--- src/rtl/avs_frame_scheduler.sv ---
// avs_frame_scheduler
//   Front-end sequencer for the AVS detection DSP. It takes one
//   (vectorx, vectory, pressure) sample per accepted strobe. One shared
//   16x16 signed multiplier forms p*vx, p*vy and p*p over three cycles.
//   The products are accumulated over FRAME_LEN samples. At frame end
//   the sums are published with a one-cycle out_valid pulse.
//
// Ports
//   clock, reset       rising-edge clock, async active-low reset
//   sync_clr           synchronous abort of the current frame and sample
//   in_valid/in_ready  sample handshake; in_ready is high only in IDLE
//   vectorx/vectory    signed particle velocity, x and y
//   pressure           signed pressure
//   out_valid          one-cycle pulse; intens_x/intens_y/energy are new
//   intens_x/intens_y  sum of p*vx and p*vy over the frame
//   energy             sum of p*p over the frame
//   overrun            sticky: a sample was offered while in_ready=0
module avs_frame_scheduler #(
  parameter int FRAME_LEN = 256,
  parameter int ACC_W     = 40
) (
  input  logic                    clock,
  input  logic                    reset,
  input  logic                    sync_clr,
  input  logic                    in_valid,
  output logic                    in_ready,
  input  logic signed [15:0]      vectorx,
  input  logic signed [15:0]      vectory,
  input  logic signed [15:0]      pressure,
  output logic                    out_valid,
  output logic signed [ACC_W-1:0] intens_x,
  output logic signed [ACC_W-1:0] intens_y,
  output logic signed [ACC_W-1:0] energy,
  output logic                    overrun
);

  localparam int CW = $clog2(FRAME_LEN);

  typedef enum logic [2:0] {IDLE, MUL_X, MUL_Y, MUL_P, DUMP} state_t;

  typedef struct packed {
    logic [15:0] vx;
    logic [15:0] vy;
    logic [15:0] p;
  } sample_t;

  state_t                  state, nxt;
  sample_t                 smp;
  logic [CW-1:0]           cnt;
  logic signed [ACC_W-1:0] acc_x, acc_y, acc_e;
  logic signed [15:0]      opb;
  logic signed [31:0]      prod;
  logic signed [ACC_W-1:0] prod_ext;
  logic                    accept;
  logic                    last_smp;

  assign accept   = in_valid & in_ready;
  assign last_smp = (cnt == CW'(FRAME_LEN - 1));

  // Single multiplier. Pressure is always one operand, and the state
  // picks the other. (-32768)^2 = 2^30 still fits a signed 32-bit product.
  always_comb begin
    opb = $signed(smp.p);
    case (state)
      MUL_X:   opb = $signed(smp.vx);
      MUL_Y:   opb = $signed(smp.vy);
      default: opb = $signed(smp.p);
    endcase
  end

  assign prod     = $signed(smp.p) * opb;
  assign prod_ext = {{(ACC_W-32){prod[31]}}, prod};

  always_comb begin
    nxt = state;
    if (sync_clr) nxt = IDLE;
    else begin
      case (state)
        IDLE:    if (accept) nxt = MUL_X;
        MUL_X:   nxt = MUL_Y;
        MUL_Y:   nxt = MUL_P;
        MUL_P:   nxt = last_smp ? DUMP : IDLE;
        DUMP:    nxt = IDLE;
        default: nxt = IDLE;
      endcase
    end
  end

  always_ff @(posedge clock or negedge reset) begin
    if (!reset) begin
      state     <= IDLE;
      in_ready  <= 1'b0;
      smp       <= '0;
      cnt       <= '0;
      acc_x     <= '0;
      acc_y     <= '0;
      acc_e     <= '0;
      intens_x  <= '0;
      intens_y  <= '0;
      energy    <= '0;
      out_valid <= 1'b0;
      overrun   <= 1'b0;
    end else begin
      state     <= nxt;
      // Registered decode: ready whenever the next state is IDLE.
      in_ready  <= (nxt == IDLE);
      out_valid <= 1'b0;
      if (sync_clr) begin
        smp     <= '0;
        cnt     <= '0;
        acc_x   <= '0;
        acc_y   <= '0;
        acc_e   <= '0;
        overrun <= 1'b0;
      end else begin
        if (in_valid && !in_ready) overrun <= 1'b1;
        case (state)
          IDLE:  if (accept) smp <= '{vx: vectorx, vy: vectory, p: pressure};
          MUL_X: acc_x <= acc_x + prod_ext;
          MUL_Y: acc_y <= acc_y + prod_ext;
          MUL_P: begin
            acc_e <= acc_e + prod_ext;
            if (!last_smp) cnt <= cnt + 1'b1;
          end
          DUMP: begin
            intens_x  <= acc_x;
            intens_y  <= acc_y;
            energy    <= acc_e;
            acc_x     <= '0;
            acc_y     <= '0;
            acc_e     <= '0;
            cnt       <= '0;
            out_valid <= 1'b1;
          end
          default: ;
        endcase
      end
    end
  end

endmodule
--- config.mk ---
export PLATFORM = ihp-sg13g2
export DESIGN_NAME = avs_frame_scheduler
export DESIGN_NICKNAME = d
export VERILOG_FILES = /design/src/rtl/avs_frame_scheduler.sv
export SDC_FILE = /design/constraint.sdc
export NUM_CORES = 1
export LEC_CHECK = 0
export ABC_AREA = 0
export BUFFER_PORTS_ARGS = -buffer_cell sg13g2_buf_2
export CAP_MARGIN = 20
export CORE_UTILIZATION = 35
export DETAILED_ROUTE_END_ITERATION = 7
export SLEW_MARGIN = 30
export SYNTH_ARGS = -nofsm -noshare
export SYNTH_HDL_FRONTEND = slang
export SYNTH_SLANG_ARGS = --single-unit
--- constraint.sdc ---
create_clock -name clock -period 10.95 [get_ports clock]
set_clock_uncertainty 0.1 [all_clocks]
set_input_delay 2.19 -clock clock [delete_from_list [all_inputs] [get_ports clock]]
set_output_delay 2.19 -clock clock [all_outputs]
set_load 0.01 [all_outputs]
==> summary.md, run 1 <==
| Metric | Value |
|---|---|
| Status | `completed` |
| Slowest CP cell | `nand3_1` |
| Ranking of synthesized cells by area | `dfrbpq_1, xnor2_1, nand2_1` |
| Core area | `0.170 mm²` |
| VDD IR max | `2220 µV` |
| Place WS | `2640 ps` |
| Share of layout cells above drive strength 1 | `0.0584` |
| CTS Hold Bufs | `0` |
| Sequential area share after synthesis | `0.247` |
| Crit-path max FO | `8` |
| Starting Density | `0.352` |
| Nature of the critical path startpoint | `flop` |
| ANT cells | `0` |
| Post-Syn Area per Cell | `12.3 µm²` |
| Minimum clock period | `8430 ps` |
| Reg2reg setup slack | `2520 ps` |
| Fin worst setup slack | `2520 ps` |
| Ys flop type | `dfrbpq_1` |
| Setup TNS | `0 ps` |
| Final Util | `0.356` |
| Req. time, crit path | `11,020 ps` |
| N_taps | `0` |
| Die width | `449 µm` |
| Filler instances | `11,247` |
| DR WL Metal4 | `4900 µm` |
| Top Ports | `175` |
| Critical path arrival | `8500 ps` |
| Xor/xnor share of the synthesized area | `0.150` |
| GR Util All Layers | `0.0829` |
| Dpl hpwl | `110,000 µm` |
| Vias in the first global route | `30,973` |
| Worst Hold Class | `reg2reg` |
| Metal3 wire len | `66,100 µm` |
| Layout area overhead | `1.11%` |
| Most common cell after layout, fill and taps aside | `nand2_1` |
| Nets | `4,879` |
| Max layer used | `Metal5` |
| Slew Viols, Final | `0` |
| Worst-skew pair later-pin latency | `290 ps` |
| CP peak stage delay | `360 ps` |
| Worst-margin pin slew | `747 ps` |
| Post-Route WL | `133,000 µm` |
| Largest net degree at the start of global routing | `9` |
| CP Capture Type | `flop` |
| I/O Buffers | `174` |
| Max clock buf depth | `3` |
| Wirelength per Cell | `27.5 µm` |
| Finish-stage setup viols | `0` |
| Synth warn | `1` |
| Dominant cell type by area after synthesis | `dfrbpq_1` |
| Row count | `109` |
| Gp weighted congestion | `0.519` |
| Flops & latches, synth | `302` |
| Die height | `449 µm` |
| Clk root buf | `buf_16` |
| Most frequent cells in the layout | `nand2_1, o21ai_1, xnor2_1` |
| Wire length on Metal2 | `60,800 µm` |
| Number of post-CTS setup repair buffers | `0` |
| H-tree Lvls | `3` |
| Total power | `5.61 mW` |
| Router iterations before antenna repair | `5` |
| Largest family of logic cells by synthesized area | `simple AND/OR/NAND/NOR gates` |
| Clock buffer count from CTS | `47` |
| CTS Sinks | `302` |
| Die area | `0.201 mm²` |
| DR vias/cell | `6.52` |
| Clk slew on worst S/H paths | `30 ps` |
| Post-synthesis compound-gate area fraction | `0.190` |
| Net Count, Synth | `4,914` |
| DR iter-0 viols | `1,822` |
| Max-cap violation count | `0` |
| Synth top area share | `0.247` |
| Rel. slew slack | `0.702` |
| Cell mode on critical path | `buf_1` |
| RSZ-0062 raised after global routing | `false` |
| Syn Inst Count | `4,862` |
| Yosys cell types | `40` |
| Mapped Area | `0.0599 mm²` |
| Pwr dens | `92.6 mW/mm²` |
| Max-fanout violation count | `0` |
| Cts repair resizes | `0` |
| Endpoints failing hold | `0` |
| TritonCTS clock tree | `done` |
| Final cycle utilization of the critical path | `0.770` |
| FMAX | `119 MHz` |
| Initial antenna violation count | `0` |
| First-pass GRT wire length | `204,000 µm` |
| Antenna-violating nets left | `0` |
| Minimum hold slack | `178 ps` |
| Congestion Overflow GR | `0` |
| Leakage | `7090 nW` |
| # DRC | `0` |
| Via count | `31,487` |
| Simple-Gate Fraction of Synth Area | `0.276` |
| Crit path kind | `reg2reg` |
| Multiplexer share of the synthesized area | `0.0303` |
## per-stage QoR
| stage | std cells | area, µm² |
|---|---|---|
| after global placement | 4778 | 58400 |
| final | 4828 | 60600 |
| after global routing | 4828 | 60600 |
| after detailed placement | 4778 | 58400 |
| after CTS | 4828 | 60600 |
| after floorplan | 4862 | 59900 |
## path summary, 6_finish.rpt
check                              from            to  depth (start not counted)
hold reg to reg            intens_y[15]  intens_y[15]                          2
hold / removal             intens_y[15]  intens_y[15]                          2
max in group asynchronous         reset  intens_x[31]                          8
min in group asynchronous         reset       smp[12]                          1
setup / recovery               state[1]     acc_y[38]                         47
setup reg to reg               state[1]     acc_y[38]                         47
## where the power goes
| part | internal (mW) | switching, mW |
|---|---|---|
| Clock | 0.651 | 0.349 |
| Combinational | 1.06 | 1.84 |
| Sequential | 1.63 | 0.0776 |
| Total | 3.34 | 2.27 |
## cell type report
class	instances	area (µm²)	share of cell area
sequential	302	14800	0.244
inverter	164	909	0.0150
clock buffer	49	2220	0.0367
clock inverter	1	7.26	0.000120
timing repair buffer	493	3890	0.0642
multi-input combinational	3819	38800	0.640
## flip-flops by register name, summed over array words and instances, names as in the netlist
signal,count
acc_e,40
acc_x,40
acc_y,40
cnt,8
energy,40
in_ready,1
intens_x,40
intens_y,40
out_valid,1
overrun,1
smp,48
state,3
## routing by layer
layer   GRT usage  up-vias
Metal1          -    16264
Metal2      0.178    14409
Metal3      0.151      775
Metal4    0.00130       39
Metal5    0.00232        -
## cell families after synthesis
family                    Yosys count
DFF                               302
buffers and inverters             741
muxes                             100
and+or+nand+nor                  1951
AOI/OAI and AO/OA                1147
xor gates and xnor gates          621
## worst max-delay path, delay by kind of cell (launching register included)
family	cells	cell delay, ps
compound gates	19	3190
mux	3	400
simple gates	13	1970
buf+inv	7	1290
flops	1	230
xor+xnor	5	1130
## Yosys cell counts, types with 64 or more instances
master / count
nor2_1: 362
o21ai_1: 563
nand2_1: 734
dfrbpq_1: 302
a22oi_1: 70
nor3_1: 91
a21oi_1: 321
xnor2_1: 467
buf_1: 371
nand4_1: 85
nand3_1: 181
or2_1: 64
a21o_1: 113
mux2_1: 98
nor2b_1: 79
xor2_1: 154
buf_4: 67
buf_2: 107
and2_1: 93
nand2b_1: 89
inv_1: 157
Note: power is estimated with default switching activity, not from simulation.
==> inputs of run 2 (changes only) <==
--- a/config.mk
+++ b/config.mk
@@ -5,7 +5,7 @@
 export SDC_FILE = /design/constraint.sdc
 export NUM_CORES = 1
 export LEC_CHECK = 0
-export ABC_AREA = 0
+export ABC_AREA = 1
 export BUFFER_PORTS_ARGS = -buffer_cell sg13g2_buf_2
 export CAP_MARGIN = 20
 export CORE_UTILIZATION = 35
==> constraint.sdc (replaced) <==
create_clock -name clock -period 8.7 [get_ports clock]
set_clock_uncertainty 0.1 [all_clocks]
set_input_delay 1.74 -clock clock [delete_from_list [all_inputs] [get_ports clock]]
set_output_delay 1.74 -clock clock [all_outputs]
set_load 0.01 [all_outputs]
==> run 2 against run 1 <==
Effect of this change: clock power grew 25%; combinational power shrank 45%; wire length shrank 21%; die area shrank 15%; sequential power grew 19%; first-iteration DRC count shrank 38%; critical path depth grew 12; critical endpoint unchanged; sequential share of layout area grew 3.3 points; count of clock-buffer cells in the layout is the same.
==> summary.md, run 2 <==
| Metric | Value |
|---|---|
| Dpl hpwl | `87,300 µm (was 110,000 µm)` |
| TritonCTS clock tree | `done (unchanged)` |
| Worst-skew pair later-pin latency | `290 ps (about the same)` |
| GR Util All Layers | `0.0777 (was 0.0829)` |
| Nets | `4,408 (was 4,879)` |
| Rel. slew slack | `0.791 (was 0.702)` |
| Clk slew on worst S/H paths | `20 ps (was 30 ps)` |
| Clk root buf | `buf_16 (unchanged)` |
| VDD IR max | `8010 µV (was 2220 µV)` |
| Cts repair resizes | `0 (unchanged)` |
| Gp weighted congestion | `0.506 (was 0.519)` |
| Leakage | `5710 nW (was 7090 nW)` |
| Router iterations before antenna repair | `5 (unchanged)` |
| Most common cell in the synthesized netlist | `nand2_1 (unchanged)` |
| Buffer and inverter count on the worst path | `5 (was 7)` |
| Worst-margin pin slew | `524 ps (was 747 ps)` |
| Post-Route WL | `105,000 µm (was 133,000 µm)` |
| Most common cell after layout, fill and taps aside | `nand2_1 (unchanged)` |
| Req. time, crit path | `8770 ps (was 11,020 ps)` |
| DR vias/cell | `5.85 (was 6.52)` |
| Slew Viols, Final | `0 (unchanged)` |
| Setup TNS | `0 ps (unchanged)` |
| FMAX | `144 MHz (was 119 MHz)` |
| CTS Sinks | `302 (unchanged)` |
| Antenna-violating nets left | `0 (unchanged)` |
| Yosys cell types | `34 (was 40)` |
| Total power | `4.88 mW (was 5.61 mW)` |
| Multiplexer share of the synthesized area | `0.000362 (was 0.0303)` |
| Net Count, Synth | `4,176 (was 4,914)` |
| Initial antenna violation count | `0 (unchanged)` |
| Layout area overhead | `6.57% (was 1.11%)` |
| Final cycle utilization of the critical path | `0.801 (was 0.770)` |
| Worst path top cell family by delay | `simple AND/OR/NAND/NOR gates (was compound AO/OA/AOI/OAI gates)` |
| Endpoints failing hold | `0 (unchanged)` |
| Post-synthesis compound-gate area fraction | `0.143 (was 0.190)` |
| Max reg flops | `48 (unchanged)` |
| Slowest CP cell | `xor2_1 (was nand3_1)` |
| Status | `completed (unchanged)` |
| RSZ-0062 raised after global routing | `false (unchanged)` |
| Nature of the critical path startpoint | `flop (unchanged)` |
| Dominant cell type by area after synthesis | `dfrbpq_1 (unchanged)` |
| Synth top cells by count | `nand2_1, nor2_1, inv_1 (was nand2_1, o21ai_1, xnor2_1)` |
| # DRC | `0 (unchanged)` |
| Cell mode on critical path | `nand2_2 (was buf_1)` |
| I/O Buffers | `174 (unchanged)` |
| Largest net degree at the start of global routing | `9 (unchanged)` |
| Sequential area share after synthesis | `0.295 (was 0.247)` |
| Number of post-CTS setup repair buffers | `0 (unchanged)` |
| Core area | `0.142 mm² (was 0.170 mm²)` |
| Max-fanout violation count | `0 (unchanged)` |
| Finish-stage setup viols | `0 (unchanged)` |
| Syn Inst Count | `4,124 (was 4,862)` |
| N_taps | `0 (unchanged)` |
| CP startpoint | `state[2] (was state[1])` |
| Pwr dens | `91.3 mW/mm² (was 92.6 mW/mm²)` |
| Minimum clock period | `6970 ps (was 8430 ps)` |
| CP peak stage delay | `300 ps (was 360 ps)` |
| Worst Hold Class | `reg2reg (unchanged)` |
| Critical R2R Launch | `state[2] (was state[1])` |
| Ranking of synthesized cells by area | `dfrbpq_1, nand2_1, xor2_1 (was dfrbpq_1, xnor2_1, nand2_1)` |
| Max clock buf depth | `3 (unchanged)` |
| Crit-path max FO | `8 (unchanged)` |
| Crit path kind | `reg2reg (unchanged)` |
| Die height | `414 µm (was 449 µm)` |
| Largest register by flop count | `smp (unchanged)` |
| Post-Syn Area per Cell | `12.2 µm² (was 12.3 µm²)` |
| Row count | `99 (was 109)` |
| Share of layout cells above drive strength 1 | `0.0927 (was 0.0584)` |
| Critical hold path startpoint | `cnt[3] (was intens_y[15])` |
| Flops & latches, synth | `302 (unchanged)` |
| ANT cells | `0 (unchanged)` |
| Max-cap violation count | `0 (unchanged)` |
| Minimum hold slack | `183 ps (was 178 ps)` |
| CTS Hold Bufs | `0 (unchanged)` |
| Largest family of logic cells by synthesized area | `simple AND/OR/NAND/NOR gates (unchanged)` |
| Reg2reg setup slack | `1730 ps (was 2520 ps)` |
| Mapped Area | `0.0502 mm² (was 0.0599 mm²)` |
| Starting Density | `0.355 (was 0.352)` |
| Synth warn | `1 (unchanged)` |
| Top Ports | `175 (unchanged)` |
| Synth top area share | `0.295 (was 0.247)` |
| H-tree Lvls | `3 (unchanged)` |
| Clock buffer count from CTS | `47 (unchanged)` |
| Die area | `0.171 mm² (was 0.201 mm²)` |
| Wirelength per Cell | `24.0 µm (was 27.5 µm)` |
| Simple-Gate Fraction of Synth Area | `0.320 (was 0.276)` |
| Most frequent cells in the layout | `nand2_1, nor2_1, inv_1 (was nand2_1, o21ai_1, xnor2_1)` |
| Critical path arrival | `7040 ps (was 8500 ps)` |
| Filler instances | `9,307 (was 11,247)` |
| DR iter-0 viols | `1,121 (was 1,822)` |
| Xor/xnor share of the synthesized area | `0.160 (was 0.150)` |
| Vias in the first global route | `25,482 (was 30,973)` |
| Die width | `414 µm (was 449 µm)` |
| Via count | `25,478 (was 31,487)` |
| First-pass GRT wire length | `162,000 µm (was 204,000 µm)` |
| Congestion Overflow GR | `0 (unchanged)` |
| Ys flop type | `dfrbpq_1 (unchanged)` |
| CP Capture Type | `flop (unchanged)` |
## run 2: cell count changes in the layout (fill, tap and decap cells not counted), moves of 58 or more
| cell | before | now |
|---|---|---|
| xnor2_1 | 467 | 250 |
| nor3_1 | 91 | 7 |
| buf_1 | 319 | 197 |
| or2_1 | 64 | 6 |
| inv_1 | 157 | 380 |
| nor2_1 | 362 | 480 |
| nand3_1 | 181 | 257 |
| xor2_1 | 154 | 303 |
| nand2_2 | 3 | 137 |
| nand4_1 | 85 | 11 |
| mux2_1 | 98 | 1 |
| o21ai_1 | 563 | 264 |
## run 2: stage by stage
stage,util,instance area (µm²),cells,setup WS (ps)
final,0.378,53500,4357,1730
after global routing,0.378,53500,4357,889
after CTS,0.378,53500,4357,1800
after detailed placement,0.362,51300,4307,1810
after global placement,0.362,51300,4307,1870
after floorplan,-,50200,4124,3590
## run 2: worst paths after layout
kind | endpoint | cells after the start
worst max-delay path | acc_y[38] | 59
worst min-delay path | cnt[3] | 2
worst max register to register | acc_y[38] | 59
worst min register to register | cnt[3] | 2
max in group asynchronous | intens_x[30] | 8
min in group asynchronous | intens_x[12] | 1
## run 2: per-layer routing
| metal | routed length [µm] | vias to the layer above | track usage |
|---|---|---|---|
| Metal5 | 20 | - | 0 |
| Metal4 | 2700 | 4 | 0.000852 |
| Metal3 | 52500 | 435 | 0.144 |
| Metal2 | 49600 | 11264 | 0.166 |
| Metal1 | - | 13775 | - |
## run 2: kinds of logic after synthesis
family,Yosys count
simple gates,1947
compound gates,743
buf+inv,578
xor+xnor,553
flops,302
mux,1
## run 2: report_power, final
group / switching [mW] / total (mW) / internal, mW
clock: 0.432 / 1.26 / 0.819
combinational: 0.994 / 1.59 / 0.598
sequential: 0.0486 / 2.03 / 1.99
total: 1.47 / 4.88 / 3.40
## run 2: final cells by class
type,count,area [µm²],share of cell area
timing repair buffer,371,3010,0.0562
clock inverter,1,7.26,0.000136
sequential,302,14800,0.277
multi-input combinational,3244,31300,0.585
inverter,390,2170,0.0405
clock buffer,49,2220,0.0416
## run 2: tightest hold or removal path, delay by kind of cell (launching register included)
kind	cells	cell delay, ps
simple gates	1	40
flops	1	170
compound gates	1	40
==> inputs of run 3 (changes only) <==
==> constraint.sdc (replaced) <==
create_clock -name clock -period 7 [get_ports clock]
set_clock_uncertainty 0.1 [all_clocks]
set_input_delay 1.4 -clock clock [delete_from_list [all_inputs] [get_ports clock]]
set_output_delay 1.4 -clock clock [all_outputs]
set_load 0.01 [all_outputs]
==> run 3 against run 2 <==
Effect of this change: die area stayed put; first-iteration DRC count is 3.7% higher; clock power is 25% higher; largest cell class unchanged; combinational power grew 30%.
==> summary.md, run 3 (same netlist as run 2, synthesis figures left out) <==
| Metric | Value |
|---|---|
| Antenna-violating nets left | `0 (unchanged)` |
| Largest register by flop count | `smp (unchanged)` |
| Worst path top cell family by delay | `simple AND/OR/NAND/NOR gates (unchanged)` |
| Final cycle utilization of the critical path | `0.904 (was 0.801)` |
| DR iter-0 viols | `1,163 (was 1,121)` |
| ANT cells | `0 (unchanged)` |
| Nature of the critical path startpoint | `flop (unchanged)` |
| Leakage | `5680 nW (was 5710 nW)` |
| Share of layout cells above drive strength 1 | `0.0973 (was 0.0927)` |
| Clk slew on worst S/H paths | `30 ps (was 20 ps)` |
| Max-cap violation count | `0 (unchanged)` |
| Critical R2R Launch | `state[1] (was state[2])` |
| Vias in the first global route | `25,439 (was 25,482)` |
| RSZ-0062 raised after global routing | `false (unchanged)` |
| FMAX | `158 MHz (was 144 MHz)` |
| Crit-path max FO | `7 (was 8)` |
| Starting Density | `0.355 (unchanged)` |
| Worst Hold Class | `reg2reg (unchanged)` |
| Top Ports | `175 (unchanged)` |
| Crit path kind | `reg2reg (unchanged)` |
| CP peak stage delay | `290 ps (was 300 ps)` |
| Largest net degree at the start of global routing | `9 (unchanged)` |
| Fin worst setup slack | `671 ps (was 1730 ps)` |
| Max reg flops | `48 (unchanged)` |
| GR Util All Layers | `0.0790 (was 0.0777)` |
| Die height | `414 µm (unchanged)` |
| Cell mode on critical path | `nand2_2 (unchanged)` |
| TritonCTS clock tree | `done (unchanged)` |
| Die area | `0.171 mm² (unchanged)` |
| Clk root buf | `buf_16 (unchanged)` |
| CP startpoint | `state[1] (was state[2])` |
| Nets | `4,437 (was 4,408)` |
| CP Capture Point | `acc_y[39] (was acc_y[38])` |
| Row count | `99 (unchanged)` |
| Total power | `6.16 mW (was 4.88 mW)` |
| Finish-stage setup viols | `0 (unchanged)` |
| Critical path arrival | `6400 ps (was 7040 ps)` |
| WP depth | `52 (was 59)` |
| Max-fanout violation count | `0 (unchanged)` |
| Max clock buf depth | `3 (unchanged)` |
| Wirelength per Cell | `24.3 µm (was 24.0 µm)` |
| Reg2reg setup slack | `670 ps (was 1730 ps)` |
| Most frequent cells in the layout | `nand2_1, nor2_1, inv_1 (unchanged)` |
| Slowest CP cell | `dfrbpq_1 (was xor2_1)` |
| N_taps | `0 (unchanged)` |
| Worst reg2reg path depth | `52 (was 59)` |
| # DRC | `0 (unchanged)` |
| Initial antenna violation count | `0 (unchanged)` |
| Buffer and inverter count on the worst path | `4 (was 5)` |
| Endpoints failing hold | `0 (unchanged)` |
| Core area | `0.142 mm² (unchanged)` |
| Minimum clock period | `6330 ps (was 6970 ps)` |
| Worst-margin pin slew | `557 ps (was 524 ps)` |
| Req. time, crit path | `7070 ps (was 8770 ps)` |
| Congestion Overflow GR | `0 (unchanged)` |
| Status | `completed (unchanged)` |
| DR vias/cell | `5.88 (was 5.85)` |
| R2r endpoint | `acc_y[39] (was acc_y[38])` |
| Most common cell after layout, fill and taps aside | `nand2_1 (unchanged)` |
| Pwr dens | `114 mW/mm² (was 91.3 mW/mm²)` |
| Setup TNS | `0 ps (unchanged)` |
| Place WS | `211 ps (was 1810 ps)` |
| Rel. slew slack | `0.778 (was 0.791)` |
| Post-Route WL | `107,000 µm (was 105,000 µm)` |
| Clock buffer count from CTS | `47 (unchanged)` |
| Slew Viols, Final | `0 (unchanged)` |
| Dpl hpwl | `88,800 µm (was 87,300 µm)` |
| Die width | `414 µm (unchanged)` |
| Worst-skew pair later-pin latency | `290 ps (about the same)` |
| H-tree Lvls | `3 (unchanged)` |
| VDD IR max | `3280 µV (was 8010 µV)` |
| Via count | `25,791 (was 25,478)` |
| Gp weighted congestion | `0.508 (was 0.506)` |
| I/O Buffers | `174 (unchanged)` |
| First-pass GRT wire length | `164,000 µm (was 162,000 µm)` |
| CP Capture Type | `flop (unchanged)` |
| Layout area overhead | `7.29% (was 6.57%)` |
| CTS Sinks | `302 (unchanged)` |
| CTS Hold Bufs | `0 (unchanged)` |
| Router iterations before antenna repair | `5 (unchanged)` |
-- run 3: changes by cell type in the layout (fill, tap and decap cells not counted) --
cell | previous run | this run
buf_1 | 197 | 208
inv_1 | 380 | 381
buf_8 | 0 | 6
nor3_2 | 0 | 1
nand2_2 | 137 | 140
buf_2 | 174 | 186
nor2_2 | 10 | 11
nand2_1 | 689 | 686
nor2_1 | 480 | 479
nor3_1 | 7 | 6
-- run 3: worst min path at each step --
stage	depth (start not counted)	start	slack (ps)	to
after detailed placement	2	cnt[3]	180	cnt[3]
after global placement	2	cnt[5]	180	cnt[5]
after CTS	2	cnt[3]	190	cnt[3]
after floorplan	2	cnt[5]	170	cnt[5]
after global routing	2	acc_e[8]	170	energy[8]
final	2	cnt[3]	190	cnt[3]
-- run 3: power breakdown --
group | switching [mW] | total, mW | internal (mW)
clock network | 0.546 | 1.57 | 1.02
logic | 1.26 | 2.06 | 0.804
registers | 0.0583 | 2.53 | 2.47
-- run 3: metal layers --
metal | track usage | wire [µm]
Metal5 | 0 | 25
Metal4 | 0.000925 | 2860
Metal3 | 0.146 | 53200
Metal2 | 0.171 | 50500
-- run 3: through the flow --
| stage | hold WS [ps] | util | instance area (µm²) | std cells |
|---|---|---|---|---|
| global placement | 176 | 0.363 | 51300 | 4315 |
| detailed placement | 178 | 0.363 | 51300 | 4315 |
| CTS | 187 | 0.378 | 53500 | 4366 |
| floorplan | 167 | - | 50200 | 4124 |
| global route | 174 | 0.380 | 53800 | 4387 |
| finish | 188 | 0.380 | 53800 | 4387 |
-- run 3: worst register-to-register path, delay by kind of cell (launching register included) --
| family | cells | stage delay (ps) |
|---|---|---|
| buffers and inverters | 4 | 580 |
| and+or+nand+nor | 34 | 2800 |
| xor gates and xnor gates | 12 | 2080 |
| DFF | 1 | 290 |
| AOI/OAI and AO/OA | 2 | 340 |
-- run 3: area by class of cell --
type                       instances  area [µm²]
fill                            9321       87700
multi-input combinational       3244       31300
sequential                       302       14800
timing repair buffer             400        3340
clock buffer                      49        2220
inverter                         390        2170
clock inverter                     2        10.9
-- run 3: timing repair --
item | CTS | global route
setup buffers | 0 | 21
endpoints found under the setup margin | 0 | 21
resized for setup | 0 | 14
